**config.mk**
```make
export PLATFORM = asap7
export DESIGN_NAME = imem_uart_loader
export DESIGN_NICKNAME = d
export VERILOG_FILES = /design/src/rtl/imem_loader_pkg.sv /design/src/rtl/imem_uart_loader_uart_rx_byte.sv /design/src/rtl/imem_uart_loader.sv
export SDC_FILE = /design/constraint.sdc
export NUM_CORES = 1
export LEC_CHECK = 0
export ABC_AREA = 1
export BUFFER_PORTS_ARGS = -buffer_cell BUFx2_ASAP7_75t_R
export CAP_MARGIN = 20
export CORE_MARGIN = 0.5
export CORE_UTILIZATION = 55
export CORNER = TC
export DETAILED_ROUTE_END_ITERATION = 8
export PLACE_DENSITY_LB_ADDON = 0.12
export SLEW_MARGIN = 20
export SYNTH_ARGS = -nofsm -noshare
export SYNTH_HDL_FRONTEND = slang
export SYNTH_SLANG_ARGS = --single-unit
```
**constraint.sdc**
```tcl
# times in ps, capacitances in fF
create_clock -name io_clk -period 830 [get_ports io_clk]
set_input_delay 166 -clock io_clk [delete_from_list [all_inputs] [get_ports io_clk]]
set_output_delay 166 -clock io_clk [all_outputs]
set_load 2 [all_outputs]
```
**src/rtl/imem_loader_pkg.sv**
```systemverilog
// Shared definitions for the serial imem loader.
//   rx_state_t        receiver FSM states
//   DEFAULT_BAUD_DIV  clocks per UART bit at 50 MHz / 115200 baud
//   FRAME_BITS        8N1 frame length (start + 8 data + stop)
//   DATA_BITS         payload bits per frame
package imem_loader_pkg;

  typedef enum logic [1:0] {
    IDLE,
    START,
    DATA,
    STOP
  } rx_state_t;

  localparam int unsigned DEFAULT_BAUD_DIV = 434;
  localparam int unsigned FRAME_BITS       = 10;
  localparam int unsigned DATA_BITS        = FRAME_BITS - 2;

endpackage

```
**src/rtl/imem_uart_loader_uart_rx_byte.sv**
```systemverilog
// 8N1 UART byte receiver.
//   clk, rst     clock, asynchronous active-high reset
//   enable       receiver runs only while high; low forces IDLE
//   rxd          raw asynchronous serial input, idle high
//   byte_valid   one-cycle pulse in the stop-bit sample cycle, stop bit = 1
//   byte_data    received byte, valid with byte_valid
//   frame_err    one-cycle pulse in the stop-bit sample cycle, stop bit = 0
module uart_rx_byte
  import imem_loader_pkg::*;
#(
  parameter int unsigned BAUD_DIV = DEFAULT_BAUD_DIV
) (
  input  logic       clk,
  input  logic       rst,
  input  logic       enable,
  input  logic       rxd,
  output logic       byte_valid,
  output logic [7:0] byte_data,
  output logic       frame_err
);

  localparam int unsigned CW = $clog2(BAUD_DIV + 1);
  localparam logic [CW-1:0] HALF = CW'(BAUD_DIV / 2);
  localparam logic [CW-1:0] FULL = CW'(BAUD_DIV);

  rx_state_t     state, state_next;
  logic          sync1, sync2, rxd_prev;
  logic [CW-1:0] cnt, cnt_next;
  logic [2:0]    bit_idx, bit_idx_next;
  logic [7:0]    shreg, shreg_next;
  logic          start_pend, start_pend_next;
  logic          fall, tick;

  assign fall      = rxd_prev & ~sync2;
  // The counter expires as it reaches 1, so a load of N gives N clocks.
  assign tick      = (cnt == CW'(1));
  assign byte_data = shreg;

  always_ff @(posedge clk or posedge rst) begin
    if (rst) begin
      sync1      <= 1'b1;
      sync2      <= 1'b1;
      rxd_prev   <= 1'b1;
      state      <= IDLE;
      cnt        <= '0;
      bit_idx    <= '0;
      shreg      <= '0;
      start_pend <= 1'b0;
    end else begin
      sync1      <= rxd;
      sync2      <= sync1;
      rxd_prev   <= sync2;
      state      <= state_next;
      cnt        <= cnt_next;
      bit_idx    <= bit_idx_next;
      shreg      <= shreg_next;
      start_pend <= start_pend_next;
    end
  end

  always_comb begin
    state_next      = state;
    cnt_next        = cnt;
    bit_idx_next    = bit_idx;
    shreg_next      = shreg;
    start_pend_next = 1'b0;
    byte_valid      = 1'b0;
    frame_err       = 1'b0;
    if (!enable) begin
      state_next = IDLE;
    end else begin
      case (state)
        IDLE: begin
          if (fall || start_pend) begin
            state_next = START;
            cnt_next   = HALF;
          end
        end
        START: begin
          if (tick) begin
            cnt_next = FULL;
            if (sync2) begin
              state_next = IDLE;
            end else begin
              state_next   = DATA;
              bit_idx_next = '0;
            end
          end else begin
            cnt_next = cnt - 1'b1;
          end
        end
        DATA: begin
          if (tick) begin
            cnt_next     = FULL;
            shreg_next   = {sync2, shreg[7:1]};
            bit_idx_next = bit_idx + 3'd1;
            if (bit_idx == 3'(DATA_BITS - 1)) state_next = STOP;
          end else begin
            cnt_next = cnt - 1'b1;
          end
        end
        STOP: begin
          if (tick) begin
            state_next      = IDLE;
            byte_valid      = sync2;
            frame_err       = ~sync2;
            // A start edge seen while still in STOP is replayed from IDLE.
            start_pend_next = fall;
          end else begin
            cnt_next = cnt - 1'b1;
          end
        end
        default: state_next = IDLE;
      endcase
    end
  end

endmodule

```
**src/rtl/imem_uart_loader.sv**
```systemverilog
// Serial instruction-memory loader: receives 8N1 bytes while io_load_imem
// is high, packs them little-endian into 32-bit words and writes them to
// consecutive imem word addresses starting at 0.
//   io_clk, io_reset  clock, asynchronous active-high reset
//   io_load_imem      load-mode enable (level); rising edge restarts a load
//   io_uart0_rxd      async serial input, idle high
//   imem_wr           one-cycle write strobe
//   imem_addr         word address, valid with imem_wr
//   imem_wdata        {byte3,byte2,byte1,byte0}, valid with imem_wr
//   busy              registered io_load_imem
//   word_count        words written since load start, saturating at 2^ADDR_WIDTH
//   frame_err         sticky: a stop bit was sampled 0
//   overflow          sticky: address wrapped past 2^ADDR_WIDTH-1
//   checksum          wrapping sum of written words (LOADER_CHECKSUM_EN only)
// Optional feature macro: LOADER_CHECKSUM_EN
module imem_uart_loader
  import imem_loader_pkg::*;
#(
  parameter int unsigned BAUD_DIV   = DEFAULT_BAUD_DIV,
  parameter int unsigned ADDR_WIDTH = 14
) (
  input  logic                  io_clk,
  input  logic                  io_reset,
  input  logic                  io_load_imem,
  input  logic                  io_uart0_rxd,
  output logic                  imem_wr,
  output logic [ADDR_WIDTH-1:0] imem_addr,
  output logic [31:0]           imem_wdata,
  output logic                  busy,
  output logic [ADDR_WIDTH:0]   word_count,
  output logic                  frame_err,
  output logic                  overflow
`ifdef LOADER_CHECKSUM_EN
  ,
  output logic [31:0]           checksum
`endif
);

  localparam logic [ADDR_WIDTH:0] WC_MAX = {1'b1, {ADDR_WIDTH{1'b0}}};

  logic                  load_q, load_rise;
  logic                  rx_valid, rx_ferr;
  logic [7:0]            rx_byte;
  logic [1:0]            lane;
  logic [23:0]           lanes;
  logic [ADDR_WIDTH-1:0] addr;

  assign load_rise = io_load_imem & ~load_q;
  assign busy      = load_q;

  uart_rx_byte #(
    .BAUD_DIV(BAUD_DIV)
  ) u_rx (
    .clk       (io_clk),
    .rst       (io_reset),
    .enable    (io_load_imem),
    .rxd       (io_uart0_rxd),
    .byte_valid(rx_valid),
    .byte_data (rx_byte),
    .frame_err (rx_ferr)
  );

  // Bytes 0..2 shift in from the top so that after three of them
  // lanes = {byte2,byte1,byte0}; byte3 completes the word directly.
  always_ff @(posedge io_clk or posedge io_reset) begin
    if (io_reset) begin
      load_q     <= 1'b0;
      imem_wr    <= 1'b0;
      imem_addr  <= '0;
      imem_wdata <= '0;
      word_count <= '0;
      frame_err  <= 1'b0;
      overflow   <= 1'b0;
      lane       <= '0;
      lanes      <= '0;
      addr       <= '0;
`ifdef LOADER_CHECKSUM_EN
      checksum   <= '0;
`endif
    end else begin
      load_q  <= io_load_imem;
      imem_wr <= 1'b0;
      if (load_rise) begin
        addr       <= '0;
        lane       <= '0;
        word_count <= '0;
        frame_err  <= 1'b0;
        overflow   <= 1'b0;
`ifdef LOADER_CHECKSUM_EN
        checksum   <= '0;
`endif
      end else begin
        if (rx_ferr) frame_err <= 1'b1;
        if (rx_valid) begin
          lane <= lane + 2'd1;
          if (lane == 2'd3) begin
            imem_wr    <= 1'b1;
            imem_addr  <= addr;
            imem_wdata <= {rx_byte, lanes};
            addr       <= addr + 1'b1;
            if (&addr) overflow <= 1'b1;
            if (word_count != WC_MAX) word_count <= word_count + 1'b1;
`ifdef LOADER_CHECKSUM_EN
            checksum   <= checksum + {rx_byte, lanes};
`endif
          end else begin
            lanes <= {rx_byte, lanes[23:8]};
          end
        end
      end
    end
  end

endmodule
```
==> results of run 1 <==
critical path, cell delays in order:
cell     delay, ps
BUFx2           27
AND2x2          49
INVx2           81
OAI21x1        113
AND2x4          69
OAI21x1         18
power by group through the flow:
stage	Combinational [uW]	Clock, uW	Sequential [uW]
after floorplan	126	0	167
after global placement	138	0	171
after detailed placement	138	0	171
after CTS	139	199	168
after global routing	146	205	170
final	138	197	168
flip-flops by register name, summed over array words and instances, names as in the netlist:
name / flops
busy: 1
u_rx.bit_idx: 3
lane: 2
u_rx.state: 2
u_rx.sync1: 1
lanes: 24
imem_addr: 14
u_rx.sync2: 1
addr: 14
overflow: 1
u_rx.rxd_prev: 1
u_rx.cnt: 9
u_rx.start_pend: 1
u_rx.byte_data: 8
imem_wr: 1
imem_wdata: 32
frame_err: 1
word_count: 15
final timing paths:
| check | endpoint | slack, ps |
|---|---|---|
| worst max-delay path | word_count[6] | 351 |
| worst min-delay path | u_rx.sync2 | 48 |
| worst max register to register | word_count[6] | 374 |
| worst min register to register | u_rx.sync2 | 48 |
| max in group asynchronous | word_count[6] | 547 |
| min in group asynchronous | imem_wdata[27] | 111 |
cells by family after synthesis:
| kind of cell | count (synthesis) | share of synthesized area, % |
|---|---|---|
| and+or+nand+nor | 332 | 31.9 |
| DFF | 131 | 41.4 |
| buffers and inverters | 181 | 10.1 |
| AOI/OAI and AO/OA | 164 | 15.3 |
| other | 1 | 0.0365 |
| xor gates and xnor gates | 9 | 1.20 |
stage by stage:
step | total power, uW | area [um2] | cells | utilization (%)
final | 504 | 134 | 1119 | 62.5
after floorplan | 293 | 126 | 948 | -
after CTS | 506 | 134 | 1119 | 62.5
after global routing | 520 | 134 | 1119 | 62.5
after detailed placement | 310 | 129 | 1087 | 60.1
after global placement | 309 | 129 | 1086 | 60.0
cell type report:
type / count / area (um2)
Tie cell: 131 / 5.73
Inverter: 137 / 6.25
Tap cell: 108 / 3.15
Multi-Input combinational cell: 505 / 58.1
Fill cell: 1205 / 80.2
Clock inverter: 8 / 0.758
Timing Repair Buffer: 75 / 5.80
Sequential cell: 131 / 49.7
Clock buffer: 24 / 4.53
synthesized netlist by cell type:
cell type / instances / share of area, %
BUFx12f: 7 / 1.5
AND4x1: 3 / 0.26
INVx3: 1 / 0.061
AO22x1: 1 / 0.11
AND4x2: 2 / 0.19
AND2x4: 1 / 0.12
BUFx5: 6 / 0.58
NOR2x1: 50 / 3.6
NOR3x2: 3 / 0.73
OR2x2: 2 / 0.15
AND3x1: 10 / 0.73
NAND3x1: 87 / 12
BUFx6f: 10 / 1.2
BUFx4f: 2 / 0.19
TIEHIx1: 1 / 0.036
BUFx3: 5 / 0.36
AO21x1: 20 / 1.5
NAND2x2: 10 / 1.2
BUFx4: 1 / 0.085
DFFASRHQNx1: 131 / 41
BUFx16f: 1 / 0.27
OR4x1: 1 / 0.085
NAND3x2: 4 / 0.97
INVx2: 11 / 0.54
OR3x1: 3 / 0.22
INVx1: 125 / 4.6
NOR2x2: 3 / 0.36
OA21x2: 11 / 0.94
NOR3x1: 6 / 0.80
OR2x4: 1 / 0.097
NAND2x1: 134 / 9.8
OAI21x1: 103 / 10
XOR2x2: 9 / 1.2
AOI21x1: 29 / 2.8
BUFx2: 12 / 0.73
AND2x2: 12 / 0.88
placed cells by master (no fill, tap or decap), drive strengths merged:
| master | instances |
|---|---|
| AOI21 | 29 |
| TIEHI | 131 |
| OR4 | 1 |
| OAI21 | 103 |
| NAND2 | 144 |
| AO21 | 20 |
| XOR2 | 9 |
| OR2 | 3 |
| INV | 145 |
| AND4 | 5 |
| NOR3 | 9 |
| OR3 | 3 |
| OA21 | 11 |
| AND3 | 10 |
| AND2 | 13 |
| BUF | 99 |
| DFFASRHQN | 131 |
| NAND3 | 91 |
| NOR2 | 53 |
| AO22 | 1 |
per-layer routing:
layer	global-route usage [%]	wire [um]	part of all wire, %	vias up
M1	-	-	-	2795
M2	23.1	761	41	4136
M3	20.0	971	52	200
M4	2.22	93	5.0	52
M5	2.12	38	2.0	0
M6	0	0	0	0
M7	0	0	0	-
==> impl_metrics.tcl, run 1 <==
set metrics [dict create \
    status "complete, no violations" \
    track_usage_pct 9.68 \
    p_per_area_mw_per_mm2 3760 \
    port_buffers 68 \
    first_global_vias 6739 \
    grt_pass1_wl_um 3130 \
    routabilityCongestion 0.552 \
    synthToLayoutAreaGrowth_pct 11.7 \
    vias 7183 \
    postRouteAntennaNets 0 \
    place_ws_ps 269 \
    nets 1002 \
    clock_path_buffers 2 \
    layout-drive-gt1-share_pct 17.6 \
    drt_iter0_drc 155 \
    fin_crit_sh_pct 57.7 \
    die_area_um2 249 \
    holdWs_ps 48.0 \
    cts_tree "built" \
    hp-class "flip-flop to flip-flop" \
    crit_start "io_load_imem" \
    die_y_um 15.8 \
    syn_area_per_cell_um2 0.147 \
    setup_tns_ps 0 \
    synth_seq_cells 131 \
    drv_cap 0 \
    ios 69 \
    layout_setup_ws_ps 351 \
    setup_violations 0 \
    cp.required_ps 886 \
    slew_violations 0 \
    worstRegToRegCells 5 \
    clock_skew_ps 5.67 \
    firstDrtPassIters 3 \
    path_clk_slew_ps 15 \
    ys_types 36 \
    worst-path-max-fanout 25 \
    clock_sinks 131 \
    hold_viol 0 \
    leakage_uw 0.0907 \
    whs_path_depth 1 \
    ys_seq_area_share_pct 41.4 \
    rows 54 \
    netlist_area_um2 120 \
    end_kind "flip-flop" \
    clock_latency_ps 84 \
    seqPwrFrac_pct 33.4 \
    worst_pin_slew_ps 249 \
    start_kind "input pin" \
    yosys_warnings 1 \
    wl_per_cell_um 1.67 \
    syn-instance-count 818 \
    grt_overflow 0 \
    h-tree-depth 4 \
    initial_utilization_pct 56.0 \
    worstPathArrival_ps 535 \
    p_sw_share_pct 38.9 \
    cts.hold.buffers_added 0 \
    combPwrFrac_pct 27.4 \
    max_freq_mhz 2090 \
    core-area_um2 214 \
    post-cts-setup-buffers 0 \
    drt_wl_total_um 1860 \
    viasPerCell 6.42 \
    num_antenna_cells 0 \
    switchingPower_uw 196 \
    min_period_ps 479 \
    peakVddDrop_mv 1.56 \
    p_clk_share_pct 39.2 \
    clock-root-buffer "BUFx4" \
    rsz0062_at_grt "false" \
    cts_made_buffers 17 \
    grt_max_degree 86 \
    critical_path_class "input pin to flip-flop" \
    die-width_um 15.8 \
    slew_headroom_pct 22.3 \
    drc 0 \
    internal-power_uw 308 \
    dpl.hpwl_um 1270 \
    r2r_start "busy" \
    post_cts_resized 0 \
    hp-start "u_rx.sync1" \
]
No activity file was read; power rests on OpenSTA's default activity.
==> run 2, diff against run 1 <==
Clock period 830 ps to 400 ps, I/O delays scaled along.
==> run 2 against run 1 <==
Net effect: register-to-register slack got worse by 320 ps; clock skew decreased by 0.13 ps; sequential share of layout area decreased by 0.26 points; non-clock buffer count increased by 12; sequential power increased by 110%; count of clock-buffer cells in the layout decreased by 3; largest power group unchanged.
==> impl_metrics.tcl, run 2 (synthesis results as in run 1) <==
set metrics [dict create \
    cp.depth 7 \
    p_per_area_mw_per_mm2 7650 \
    drc 0 \
    port_buffers 68 \
    seqPwrFrac_pct 33.9 \
    rsz0062_at_grt "false" \
    initial_utilization_pct 56.0 \
    rows 54 \
    clock_path_buffers 2 \
    internal-power_uw 624 \
    largest_reg_flops 32 \
    die_y_um 15.8 \
    postRouteAntennaNets 0 \
    core-area_um2 214 \
    vias 7346 \
    clock-root-buffer "BUFx4" \
    layout-drive-gt1-share_pct 18.4 \
    crit_path_top_delay_cell "DFFASRHQNx1" \
    h-tree-depth 4 \
    firstDrtPassIters 3 \
    cp.required_ps 475 \
    critical_path_class "flip-flop to flip-flop" \
    grt_pass1_wl_um 3290 \
    setup_tns_ps 0 \
    nets 1014 \
    leakage_uw 0.0926 \
    peakVddDrop_mv 3.47 \
    multi_input_area_um2 58.1 \
    post-route-util_pct 63.0 \
    p_sw_share_pct 39.5 \
    largest-register "imem_wdata" \
    worst_pin_slew_ps 196 \
    whs_path_depth 1 \
    drv_cap 0 \
    synthToLayoutAreaGrowth_pct 12.5 \
    post_cts_resized 0 \
    num_antenna_cells 0 \
    grt_max_degree 72 \
    start_kind "flip-flop" \
    end_kind "flip-flop" \
    regArea_um2 49.7 \
    clock_skew_ps 5.55 \
    path_clk_slew_ps 16 \
    wl_m2_um 794 \
    viasPerCell 6.51 \
    fin_crit_sh_pct 86.0 \
    final_cell_mix "134 x NAND2x1, 131 x DFFASRHQNx1, 131 x TIEHIx1, 124 x INVx1, 103 x OAI21x1" \
    clock_latency_ps 84 \
    m4WireLength_um 98 \
    cpMostUsedCell "NOR3x2" \
    slowest_delay_ps 85 \
    power_uw 1030 \
    min_period_ps 344 \
    combPwrFrac_pct 28.1 \
    setup_violations 0 \
    die-width_um 15.8 \
    first_global_vias 6897 \
    post-cts-setup-buffers 0 \
    largestRegisters "imem_wdata x32, lanes x24, word_count x15" \
    p_clk_share_pct 38.1 \
    wl_m3_um 1030 \
    fill_cells 1201 \
    worstPathArrival_ps 419 \
    clock_sinks 131 \
    layout_commonest_cell "NAND2x1" \
    cts_tree "built" \
    ios 69 \
    worst-path-max-fanout 61 \
    cts_made_buffers 17 \
    worstRegToRegCells 7 \
    drt_wl_total_um 1970 \
    cp_num_buf_inv 1 \
    slew_violations 0 \
    grt_overflow 0 \
    max_freq_mhz 2910 \
    drt_iter0_drc 182 \
    cp_top_family "simple AND/OR/NAND/NOR gates" \
    wl_per_cell_um 1.74 \
    crit_chain "NAND2x2 -> NOR3x2 -> NAND3x2 -> NOR3x2 -> BUFx10 -> NAND3x1 -> NAND2x1" \
    switchingPower_uw 407 \
    dpl.hpwl_um 1360 \
    die_area_um2 249 \
    cts.hold.buffers_added 1 \
    hp-class "input pin to flip-flop" \
    slew_headroom_pct 38.8 \
    status "complete, no violations" \
    hold_viol 0 \
    routabilityCongestion 0.552 \
    track_usage_pct 10.2 \
]
## run 2: cell types whose count changed in the layout (fill, tap and decap cells not counted), sizes merged
cell / change
BUF: +9
INV: +1
## run 2: metrics by stage
| stage | area [um2] | setup slack, ps | instances | hold slack [ps] |
|---|---|---|---|---|
| 2_1_floorplan | 126 | 68.0 | 948 | 46.6 |
| 3_3_place_gp | 130 | 66.9 | 1098 | 46.7 |
| 3_5_place_dp | 130 | 62.4 | 1098 | 47.3 |
| 4_1_cts | 135 | 68.2 | 1129 | 6.81 |
| 5_1_grt | 135 | 50.3 | 1129 | 3.72 |
| 6_report | 135 | 56.0 | 1129 | 9.99 |
## run 2: power by group through the flow
stage	Clock, uW	Combinational [uW]	Sequential [uW]
6_report	393	289	350
5_1_grt	411	306	353
4_1_cts	398	291	350
3_5_place_dp	0	290	355
3_3_place_gp	0	289	355
2_1_floorplan	0	261	346
## run 2: cell type report
type,instances,share of cell area [%]
inverters,137,4.64
clock inverters,9,0.638
multi-input cells,505,43.0
tie cells,131,4.25
repair buffers,87,5.20
well taps,108,2.33
clock buffers,21,3.08
flip-flops and latches,131,36.8
## run 2: final timing paths
check / start / end / slack [ps]
worst min-delay path: io_load_imem / busy / 10
min in group asynchronous: io_reset / imem_wdata[5] / 21
worst max-delay path: u_rx.cnt[2] / lanes[16] / 56
worst min register to register: u_rx.sync1 / u_rx.sync2 / 46
max in group asynchronous: io_reset / lanes[23] / 274
worst max register to register: u_rx.cnt[2] / lanes[16] / 56
## run 2: routing by layer
layer / global-route usage (%) / up-vias / part of all wire, %
M1: - / 2818 / -
M2: 24.1 / 4205 / 40
M3: 20.9 / 263 / 52
M4: 2.06 / 60 / 5.0
M5: 3.10 / 0 / 2.5
M6: 0 / 0 / 0
M7: 0 / - / 0
==> run 3, diff against run 2 <==
Settings changed: CORE_MARGIN 0.5 to 2.5.
==> run 3 against run 2 <==
Net effect: count of clock-buffer cells in the layout fell by 2; hold slack lost 1.4 ps; non-clock buffer count shrank 2; critical path type unchanged; highest routed layer unchanged.
==> impl_metrics.tcl, run 3 (synthesis results as in run 1) <==
set metrics [dict create \
    max_freq_mhz 2860 \
    worstPathArrival_ps 411 \
    h-tree-depth 4 \
    clock_skew_ps 7.71 \
    grt_max_degree 72 \
    core-area_um2 210 \
    worst_pin_slew_ps 202 \
    layout_commonest_cell "NAND2x1" \
    worstRegToRegCells 8 \
    final_cell_mix "134 x NAND2x1, 131 x DFFASRHQNx1, 131 x TIEHIx1, 124 x INVx1, 103 x OAI21x1" \
    synthToLayoutAreaGrowth_pct 12.5 \
    rsz0062_at_grt "false" \
    r2r_setup_slack_ps 50 \
    post_cts_resized 0 \
    r2r_end "imem_wdata[8]" \
    firstDrtPassIters 4 \
    clock_path_buffers 2 \
    path_clk_slew_ps 16 \
    drv_cap 0 \
    fill_cells 1156 \
    whs_path_depth 1 \
    setup_tns_ps 0 \
    wl_m3_um 1060 \
    min_period_ps 350 \
    drt_wl_total_um 2070 \
    setup_violations 0 \
    cp.required_ps 462 \
    largest_reg_flops 32 \
    rows 53 \
    highest_layer "M5" \
    fin_crit_sh_pct 87.4 \
    num_antenna_cells 0 \
    hold_viol 0 \
    leakage_uw 0.0918 \
    critical_path_class "flip-flop to flip-flop" \
    drt_iter0_drc 149 \
    viasPerCell 6.44 \
    wl_m2_um 788 \
    worst-path-max-fanout 59 \
    vias 7261 \
    die_y_um 19.8 \
    layout-drive-gt1-share_pct 18.4 \
    dpl.hpwl_um 1500 \
    clock-root-buffer "BUFx4" \
    clock_latency_ps 86 \
    p_per_area_mw_per_mm2 7610 \
    min_to "busy" \
    place_ws_ps 56.3 \
    nets 1012 \
    end_kind "flip-flop" \
    start_kind "flip-flop" \
    placed_cells 1094 \
    cts_made_buffers 17 \
    clock_sinks 131 \
    die_area_um2 391 \
    initial_utilization_pct 57.0 \
    postRouteAntennaNets 0 \
    slew_violations 0 \
    stdcell_count 1127 \
    largestRegisters "imem_wdata x32, lanes x24, word_count x15" \
    r2r_start "u_rx.cnt[2]" \
    hp-start "io_load_imem" \
    layout_setup_ws_ps 50.4 \
    cts_tree "built" \
    wl_per_cell_um 1.83 \
    drc 0 \
    status "complete, no violations" \
    port_buffers 68 \
    largest-register "imem_wdata" \
    ios 69 \
    grt_pass1_wl_um 3390 \
    first_global_vias 6707 \
    m4WireLength_um 177 \
    hp-class "input pin to flip-flop" \
    routabilityCongestion 0.535 \
    slew_headroom_pct 36.8 \
    grt_overflow 0 \
    die-width_um 19.8 \
    track_usage_pct 6.60 \
    peakVddDrop_mv 3.33 \
]
-- run 3: final cells by class --
| type | count | area (um2) | share of cell area [%] |
|---|---|---|---|
| clock buffer | 19 | 3.78 | 2.80 |
| clock inverter | 13 | 1.62 | 1.20 |
| inverter | 137 | 6.25 | 4.64 |
| multi-input combinational | 505 | 58.1 | 43.0 |
| sequential | 131 | 49.7 | 36.8 |
| tap | 106 | 3.09 | 2.29 |
| tie | 131 | 5.73 | 4.25 |
| timing repair buffer | 85 | 6.72 | 4.98 |
-- run 3: critical path: stages, from the launching register on --
cell and delay, ps:
DFFASRHQNx1 85, NAND2x2 30, NOR3x2 22, NAND3x2 39
NOR2x2 23, NAND2x2 16, BUFx10 44, OAI21x1 21
NAND2x1 19
-- run 3: through the flow --
step	instance area (um2)	total power, uW	utilization (%)	hold WS (ps)
floorplan	126	607	-	46.6
global placement	129	645	61.6	47.2
detailed placement	129	647	61.6	48.7
CTS	135	1030	64.2	7.48
global route	135	1060	64.2	3.93
finish	135	1030	64.2	8.56
-- run 3: worst max path at each step --
stage            startpoint              to  slack [ps]  cells past startpoint
3_5_place_dp   io_load_imem         addr[4]          56                      8
5_1_grt         u_rx.cnt[2]  imem_wdata[18]          43                      8
3_3_place_gp   io_load_imem         addr[8]          60                      8
2_1_floorplan      io_reset   u_rx.rxd_prev          68                      1
6_report        u_rx.cnt[2]   imem_wdata[8]          50                      8
4_1_cts         u_rx.cnt[2]         addr[4]          62                      7
-- run 3: report_power, final --
| group | switching (uW) | internal, uW |
|---|---|---|
| Combinational | 189 | 100 |
| Clock | 177 | 212 |
| Sequential | 51.9 | 297 |
| Total | 418 | 609 |
-- run 3: routing by layer --
| metal | track usage (%) | vias to the layer above |
|---|---|---|
| M1 | - | 2815 |
| M6 | 0 | 0 |
| M7 | 0 | - |
| M2 | 14.7 | 4090 |
| M5 | 1.20 | 0 |
| M4 | 2.58 | 49 |
| M3 | 13.6 | 307 |
-- run 3: repair_timing --
| action | CTS | global route |
|---|---|---|
| setup endpoints to repair | 0 | 0 |
| hold buffers | 1 | 0 |
| setup buffers | 0 | 0 |
| hold endpoints to repair | 1 | 0 |
